==> src/rtl/fftconv_pkg.sv <==
// Shared constants, state encoding and small arithmetic helpers for the
// FFT convolution tile scheduler.
package fftconv_pkg;

    localparam int IN_W  = 64;   // input image width/height
    localparam int OUT_W = 62;   // output image width/height
    localparam int T_IN  = 8;    // FFT tile input side
    localparam int T_OUT = 6;    // valid outputs per tile side
    localparam int NW    = 9;    // weight words per job
    localparam int TILES = 11;   // tiles per side, ceil(OUT_W/T_OUT)

    typedef enum logic [2:0] {
        ST_IDLE   = 3'd0,
        ST_WLOAD  = 3'd1,
        ST_TFETCH = 3'd2,
        ST_TRUN   = 3'd3,
        ST_TSTORE = 3'd4,
        ST_DONE   = 3'd5
    } state_e;

    // Plain vector constants so the state register stays a simple logic vector.
    localparam logic [2:0] S_IDLE   = ST_IDLE;
    localparam logic [2:0] S_WLOAD  = ST_WLOAD;
    localparam logic [2:0] S_TFETCH = ST_TFETCH;
    localparam logic [2:0] S_TRUN   = ST_TRUN;
    localparam logic [2:0] S_TSTORE = ST_TSTORE;
    localparam logic [2:0] S_DONE   = ST_DONE;

    // Quotient of a 0..35 result index by 6 without a divider.
    function automatic logic [2:0] div6(input logic [5:0] v);
        if (v >= 6'd30)      return 3'd5;
        else if (v >= 6'd24) return 3'd4;
        else if (v >= 6'd18) return 3'd3;
        else if (v >= 6'd12) return 3'd2;
        else if (v >= 6'd6)  return 3'd1;
        else                 return 3'd0;
    endfunction

endpackage

==> src/rtl/tile_addr_gen.sv <==
// Tile address generator: maps (tx, ty, fetch index) to the input SRAM
// address plus zero-pad flag, and (tx, ty, result index) to the output
// SRAM address plus write mask. Purely combinational, 16-bit unsigned math.
module tile_addr_gen #(
    parameter int IN_W  = 64,
    parameter int OUT_W = 62
) (
    input  logic [3:0]  tx,
    input  logic [3:0]  ty,
    input  logic [5:0]  fetch_k,
    input  logic [5:0]  res_idx,
    output logic [15:0] input_addr,
    output logic        pad,
    output logic [15:0] output_addr,
    output logic        wmask
);
    import fftconv_pkg::*;

    logic [15:0] tx6, ty6;
    logic [15:0] row, col;
    logic [15:0] orow, ocol;
    logic [2:0]  ri, rj;

    // Tile origin, input-side row/col and output-side row/col, all via shifts.
    always_comb begin
        tx6  = ({12'd0, tx} << 2) + ({12'd0, tx} << 1);
        ty6  = ({12'd0, ty} << 2) + ({12'd0, ty} << 1);
        row  = ty6 + {13'd0, fetch_k[5:3]};
        col  = tx6 + {13'd0, fetch_k[2:0]};
        pad  = (row >= 16'(IN_W)) || (col >= 16'(IN_W));
        input_addr = (row << 6) + col;

        ri   = div6(res_idx);
        rj   = 3'(res_idx - ((6'(ri) << 2) + (6'(ri) << 1)));
        orow = ty6 + {13'd0, ri};
        ocol = tx6 + {13'd0, rj};
        wmask = (orow < 16'(OUT_W)) && (ocol < 16'(OUT_W));
        // row*62 = (row<<6) - (row<<1)
        output_addr = (orow << 6) - (orow << 1) + ocol;
    end

endmodule

==> src/rtl/fft_tile_scheduler.sv <==
// FFT tile scheduler: loads the weights once, then for each of the 11x11
// tiles streams an 8x8 zero-padded input patch into the engine, kicks it,
// waits for completion and scatters the 6x6 valid results to output SRAM.
module fft_tile_scheduler #(
    parameter int IN_W  = fftconv_pkg::IN_W,
    parameter int OUT_W = fftconv_pkg::OUT_W,
    parameter int T_IN  = fftconv_pkg::T_IN,
    parameter int T_OUT = fftconv_pkg::T_OUT,
    parameter int NW    = fftconv_pkg::NW
) (
    input  logic        clk,
    input  logic        rst,
    input  logic        valid,
    output logic        Ready,
    output logic [15:0] input_addr,
    input  logic [31:0] input_rdata,
    output logic [15:0] weight_addr,
    input  logic [31:0] weight_rdata,
    output logic        eng_ld,
    output logic        eng_ld_sel,
    output logic [5:0]  eng_ld_idx,
    output logic [31:0] eng_ld_data,
    output logic        eng_start,
    input  logic        eng_done,
    output logic [5:0]  eng_res_idx,
    input  logic [31:0] eng_res_data,
    output logic        output_wen,
    output logic [15:0] output_addr,
    output logic [31:0] output_wdata
);
    import fftconv_pkg::*;

    localparam int FETCH_N = T_IN * T_IN;                 // 64 input words per tile
    localparam int STORE_N = T_OUT * T_OUT;               // 36 result words per tile
    localparam int LAST_T  = (OUT_W + T_OUT - 1) / T_OUT - 1;

    logic [2:0]  state;
    logic [3:0]  tx, ty;
    logic [6:0]  k;

    // One-deep pipeline matching the SRAM read latency.
    logic        ld_vld, ld_sel, ld_pad;
    logic [5:0]  ld_idx;
    logic [15:0] input_addr_q;

    logic        wl_issue, tf_issue;
    logic [15:0] in_addr_calc, out_addr_calc;
    logic        pad, wmask;

    tile_addr_gen #(
        .IN_W  (IN_W),
        .OUT_W (OUT_W)
    ) u_addr (
        .tx          (tx),
        .ty          (ty),
        .fetch_k     (k[5:0]),
        .res_idx     (k[5:0]),
        .input_addr  (in_addr_calc),
        .pad         (pad),
        .output_addr (out_addr_calc),
        .wmask       (wmask)
    );

    // Read issue qualifiers and all outputs, decoded from state and the pipe.
    always_comb begin
        wl_issue     = (state == S_WLOAD)  && (k < 7'(NW));
        tf_issue     = (state == S_TFETCH) && (k < 7'(FETCH_N));
        weight_addr  = wl_issue ? {9'd0, k} : 16'd0;
        // Padded positions leave the input address where it was.
        input_addr   = (tf_issue && !pad) ? in_addr_calc : input_addr_q;
        eng_ld       = ld_vld;
        eng_ld_sel   = ld_sel;
        eng_ld_idx   = ld_idx;
        eng_ld_data  = !ld_vld ? 32'd0 :
                       ld_sel  ? weight_rdata :
                       ld_pad  ? 32'd0 : input_rdata;
        eng_start    = (state == S_TRUN) && (k == 7'd0);
        eng_res_idx  = (state == S_TSTORE) ? k[5:0] : 6'd0;
        output_wen   = (state == S_TSTORE) && wmask;
        output_addr  = (state == S_TSTORE) ? out_addr_calc : 16'd0;
        output_wdata = (state == S_TSTORE) ? eng_res_data : 32'd0;
        Ready        = (state == S_DONE);
    end

    // Load pipe: strobe the engine buffer one cycle after each SRAM address.
    always_ff @(posedge clk or posedge rst) begin
        if (rst) begin
            ld_vld       <= 1'b0;
            ld_sel       <= 1'b0;
            ld_pad       <= 1'b0;
            ld_idx       <= 6'd0;
            input_addr_q <= 16'd0;
        end else begin
            ld_vld       <= wl_issue || tf_issue;
            ld_sel       <= wl_issue;
            ld_pad       <= tf_issue && pad;
            ld_idx       <= (wl_issue || tf_issue) ? k[5:0] : 6'd0;
            input_addr_q <= input_addr;
        end
    end

    // Job FSM with the per-phase counter k and the tile walk over (tx, ty).
    always_ff @(posedge clk or posedge rst) begin
        if (rst) begin
            state <= S_IDLE;
            tx    <= 4'd0;
            ty    <= 4'd0;
            k     <= 7'd0;
        end else begin
            case (state)
                S_IDLE: begin
                    if (valid) begin
                        state <= S_WLOAD;
                        tx    <= 4'd0;
                        ty    <= 4'd0;
                        k     <= 7'd0;
                    end
                end
                S_WLOAD: begin
                    if (k == 7'(NW)) begin
                        state <= S_TFETCH;
                        k     <= 7'd0;
                    end else begin
                        k <= k + 7'd1;
                    end
                end
                S_TFETCH: begin
                    if (k == 7'(FETCH_N)) begin
                        state <= S_TRUN;
                        k     <= 7'd0;
                    end else begin
                        k <= k + 7'd1;
                    end
                end
                S_TRUN: begin
                    // k==0 marks the start cycle; a done seen there is stale.
                    if (k != 7'd0 && eng_done) begin
                        state <= S_TSTORE;
                        k     <= 7'd0;
                    end else begin
                        k <= 7'd1;
                    end
                end
                S_TSTORE: begin
                    if (k == 7'(STORE_N - 1)) begin
                        k <= 7'd0;
                        if (tx == 4'(LAST_T)) begin
                            tx <= 4'd0;
                            if (ty == 4'(LAST_T)) begin
                                state <= S_DONE;
                            end else begin
                                ty    <= ty + 4'd1;
                                state <= S_TFETCH;
                            end
                        end else begin
                            tx    <= tx + 4'd1;
                            state <= S_TFETCH;
                        end
                    end else begin
                        k <= k + 7'd1;
                    end
                end
                S_DONE: begin
                    if (!valid) state <= S_IDLE;
                end
                default: state <= S_IDLE;
            endcase
        end
    end

endmodule

==> config.mk <==
export PLATFORM = ihp-sg13g2
export DESIGN_NAME = fft_tile_scheduler
export DESIGN_NICKNAME = d
export VERILOG_FILES = /design/src/rtl/fftconv_pkg.sv /design/src/rtl/tile_addr_gen.sv /design/src/rtl/fft_tile_scheduler.sv
export SDC_FILE = /design/constraint.sdc
export NUM_CORES = 1
export LEC_CHECK = 0
export ABC_AREA = 1
export BUFFER_PORTS_ARGS = -buffer_cell sg13g2_buf_1
export CAP_MARGIN = 20
export CORE_MARGIN = 20
export CORE_UTILIZATION = 45
export CTS_BUF_LIST = sg13g2_buf_8
export DETAILED_ROUTE_END_ITERATION = 8
export GPL_ROUTABILITY_DRIVEN = 0
export PLACE_DENSITY = 0.81
export REMOVE_ABC_BUFFERS = 1
export SETUP_SLACK_MARGIN = 0.1
export SYNTH_ARGS = -nofsm -noshare
export SYNTH_HDL_FRONTEND = slang
export SYNTH_SLANG_ARGS = --single-unit
==> constraint.sdc <==
create_clock -name clk -period 5.2 [get_ports clk]
set_input_delay 1.3 -clock clk [delete_from_list [all_inputs] [get_ports clk]]
set_output_delay 1.3 -clock clk [all_outputs]
set_load 0.01 [all_outputs]
==> results.yml <==
status:
  outcome: "finished clean"
floorplanning:
  n_tap_cell: 0
  rows: 32
  ioPinCount: 229
  start_util_pct: 46.6
  die_y_um: 165
  die_w_um: 165
  core_area_um2: 15000
  die_area_um2: 27200
min_path:
  min_to: "input_addr_q[15]$_DFF_PP0_"
  min_path_cells: 1
  holdCritStartpoint: "input_addr_q[15]$_DFF_PP0_"
  min_path_type: "flop to flop"
critical_path:
  r2r_start: "k[5]$_DFFE_PP0P_"
  reg2regPathDepth: 13
  cp_common_cell: "nand2_2"
  crit_path_max_incr_delay_ns: 0.18
  cp_max_fo: 8
  reg2reg_slack_ns: 3.32
  start_kind: "flop"
  crit_arrival_ns: 2.72
  cpMaxStageDelayCell: "dfrbpq_1"
  regToRegEndpoint: "ty[3]$_DFFE_PP0P_"
  crit_path_end_kind: "output pin"
  criticalPathCategory: "flop to output pin"
  cp.required_ns: 3.90
run:
  cap_viol_max_count: 0
finish:
  drive_gt1_share_pct: 4.43
  n_fill_cell: 882
  final_cell_mix: "buf_1, nor2_1, inv_1, nand2_1, dfrbpq_1"
  final_common_cell: "buf_1"
  diodes: 0
  areaGrowthSynthToFinish_pct: 24.1
  post-route-cell-area_um2: 8700
  nets: 932
sta:
  slew_headroom_pct: 88.2
  min_period_over_period_pct: 77.3
  maxSlewViolCount: 0
  fmax_mhz: 249
  finalSetupTns_ns: 0
  tightest_slew_ns: 0.296
  period_needed_ns: 4.02
  hold_viol: 0
  setup_viol: 0
  drv_fanout: 0
  clock_skew_ns: 0.00437
  setup_slack_ns: 1.18
  rsz0062_at_grt: "false"
power:
  powerDensity_nw_per_um2: 227
  p_total_mw: 1.97
  worst_ir_drop_vdd_mv: 6.53
  p_leak_nw: 431
clock_tree:
  htreeDepth: 3
  tritoncts: "done"
  clock_sinks: 43
  post_cts_resized: 0
  path_clk_slew_ns: 0.03
  cts_buffers: 9
  postCtsSetupBuffers: 0
  root_buffer: "buf_8"
  clk_latency_ns: 0.17
  cts.path.max_buffers: 2
  cts-hold-fix-buffers: 0
route:
  vias_per_cell: 5.26
  routedWlPerCell_um: 22.7
  dr.first_iter.drc_count: 208
  postRouteAntennaNets: 0
  wl_mm: 18.9
  drt_pass1_iterations: 4
  dr_total_vias: 4393
  drc: 0
global_route:
  grt_pass1_vias: 4361
  grt_max_degree: 9
  antenna_found_initial: 0
  grt_pass1_wl_mm: 28.5
  grt-ovfl-total: 0
  grt_usage_pct: 9.12
placed_design:
  hpwl_mm: 16.5
  io_buffers: 213
  placed_area_um2: 8460
  place_ws_ns: 1.40
yosys:
  syn_inst: 608
  syn_area_um2: 7010
  synth_cell_types: 34
  synth-seq-cells: 43
  postSynthAreaPerCell_um2: 11.5
  ys_seq_area_share_pct: 30.0
  yosys_warnings: 1
-- logic make-up after synthesis --
logic type / count (synthesis) / share of synthesized area, %
AO/OA/AOI/OAI: 106 / 15.2
XOR/XNOR: 35 / 7.24
AND/OR/NAND/NOR: 300 / 35.1
other: 1 / 0.103
buffers and inverters: 123 / 12.3
flip-flops: 43 / 30.0
-- critical path, delay by kind of cell (launching register included) --
kind / cells / cell delay, ns
simple gates: 17 / 1.18
xor+xnor: 4 / 0.54
compound gates: 3 / 0.40
buf+inv: 2 / 0.24
flops: 1 / 0.18
-- per-stage QoR --
step	instances	util, %	hold slack, ns
global placement	821	56.3	0.262
detailed placement	821	56.3	0.265
global route	835	57.9	0.281
floorplan	577	-	0.280
CTS	835	57.9	0.272
finish	835	57.9	0.268
-- worst max-delay path by stage --
stage	from	endpoint	slack [ns]	cells past startpoint
finish	k[4]$_DFFE_PP0P_	output_addr[11]	1.18	26
global route	k[4]$_DFFE_PP0P_	output_addr[10]	0.87	26
CTS	k[4]$_DFFE_PP0P_	output_addr[11]	1.18	25
detailed placement	k[4]$_DFFE_PP0P_	output_addr[11]	1.40	26
global placement	k[4]$_DFFE_PP0P_	output_addr[11]	1.47	25
floorplan	k[4]$_DFFE_PP0P_	output_addr[12]	1.78	21
-- cell usage after synthesis --
library cell	n	share of area, %
nor2_2	3	0.47
a22oi_1	34	5.3
buf_1	39	4.0
buf_16	1	0.65
xor2_1	5	1.0
inv_1	73	5.7
nor3_1	20	2.6
inv_2	3	0.31
nor2b_2	1	0.18
nor2b_1	41	5.3
nor2_1	113	12
buf_8	3	1.0
inv_4	2	0.31
buf_2	1	0.13
nand4_1	5	0.78
xnor2_1	30	6.2
nand3b_1	1	0.18
nand3_1	16	2.1
nand2_1	68	7.0
buf_4	1	0.21
and3_1	2	0.36
nand2b_2	1	0.21
nand2b_1	6	0.78
and2_1	3	0.39
o21ai_1	25	3.2
nand2_2	14	2.2
dfrbpq_1	43	30
a21o_1	2	0.36
tielo	1	0.10
a21oi_2	4	0.83
a221oi_1	3	0.62
a21oi_1	38	4.9
nor4_1	4	0.62
or2_1	2	0.26
-- flip-flops by register name, summed over array words and instances (netlist names) --
name / cells
state: 3
input_addr_q: 16
tx: 4
k: 7
eng_ld_idx: 6
eng_ld_sel: 1
ld_pad: 1
eng_ld: 1
ty: 4
-- layer usage --
metal | global-route usage [%] | vias to the layer above | routed length, um
Metal1 | - | 2404 | -
Metal2 | 21.3 | 1901 | 9150
Metal3 | 15.6 | 84 | 9330
Metal4 | 0.102 | 4 | 406
Metal5 | 0 | - | 30
-- layout make-up --
class	instances	area [um^2]	area share, %
inverter	78	441	5.07
multi-input combinational	441	4040	46.4
sequential	43	2110	24.2
timing repair buffer	244	1770	20.3
clock buffer	9	212	2.44
clock inverter	5	27.2	0.313
tie	15	109	1.25
-- power by group --
part / total (mW) / switching (mW) / internal [mW]
clock network: 0.217 / 0.0867 / 0.130
registers: 0.617 / 0.0448 / 0.572
logic: 1.14 / 0.706 / 0.433
total: 1.97 / 0.838 / 1.13
(Power assumes the default switching activity.)
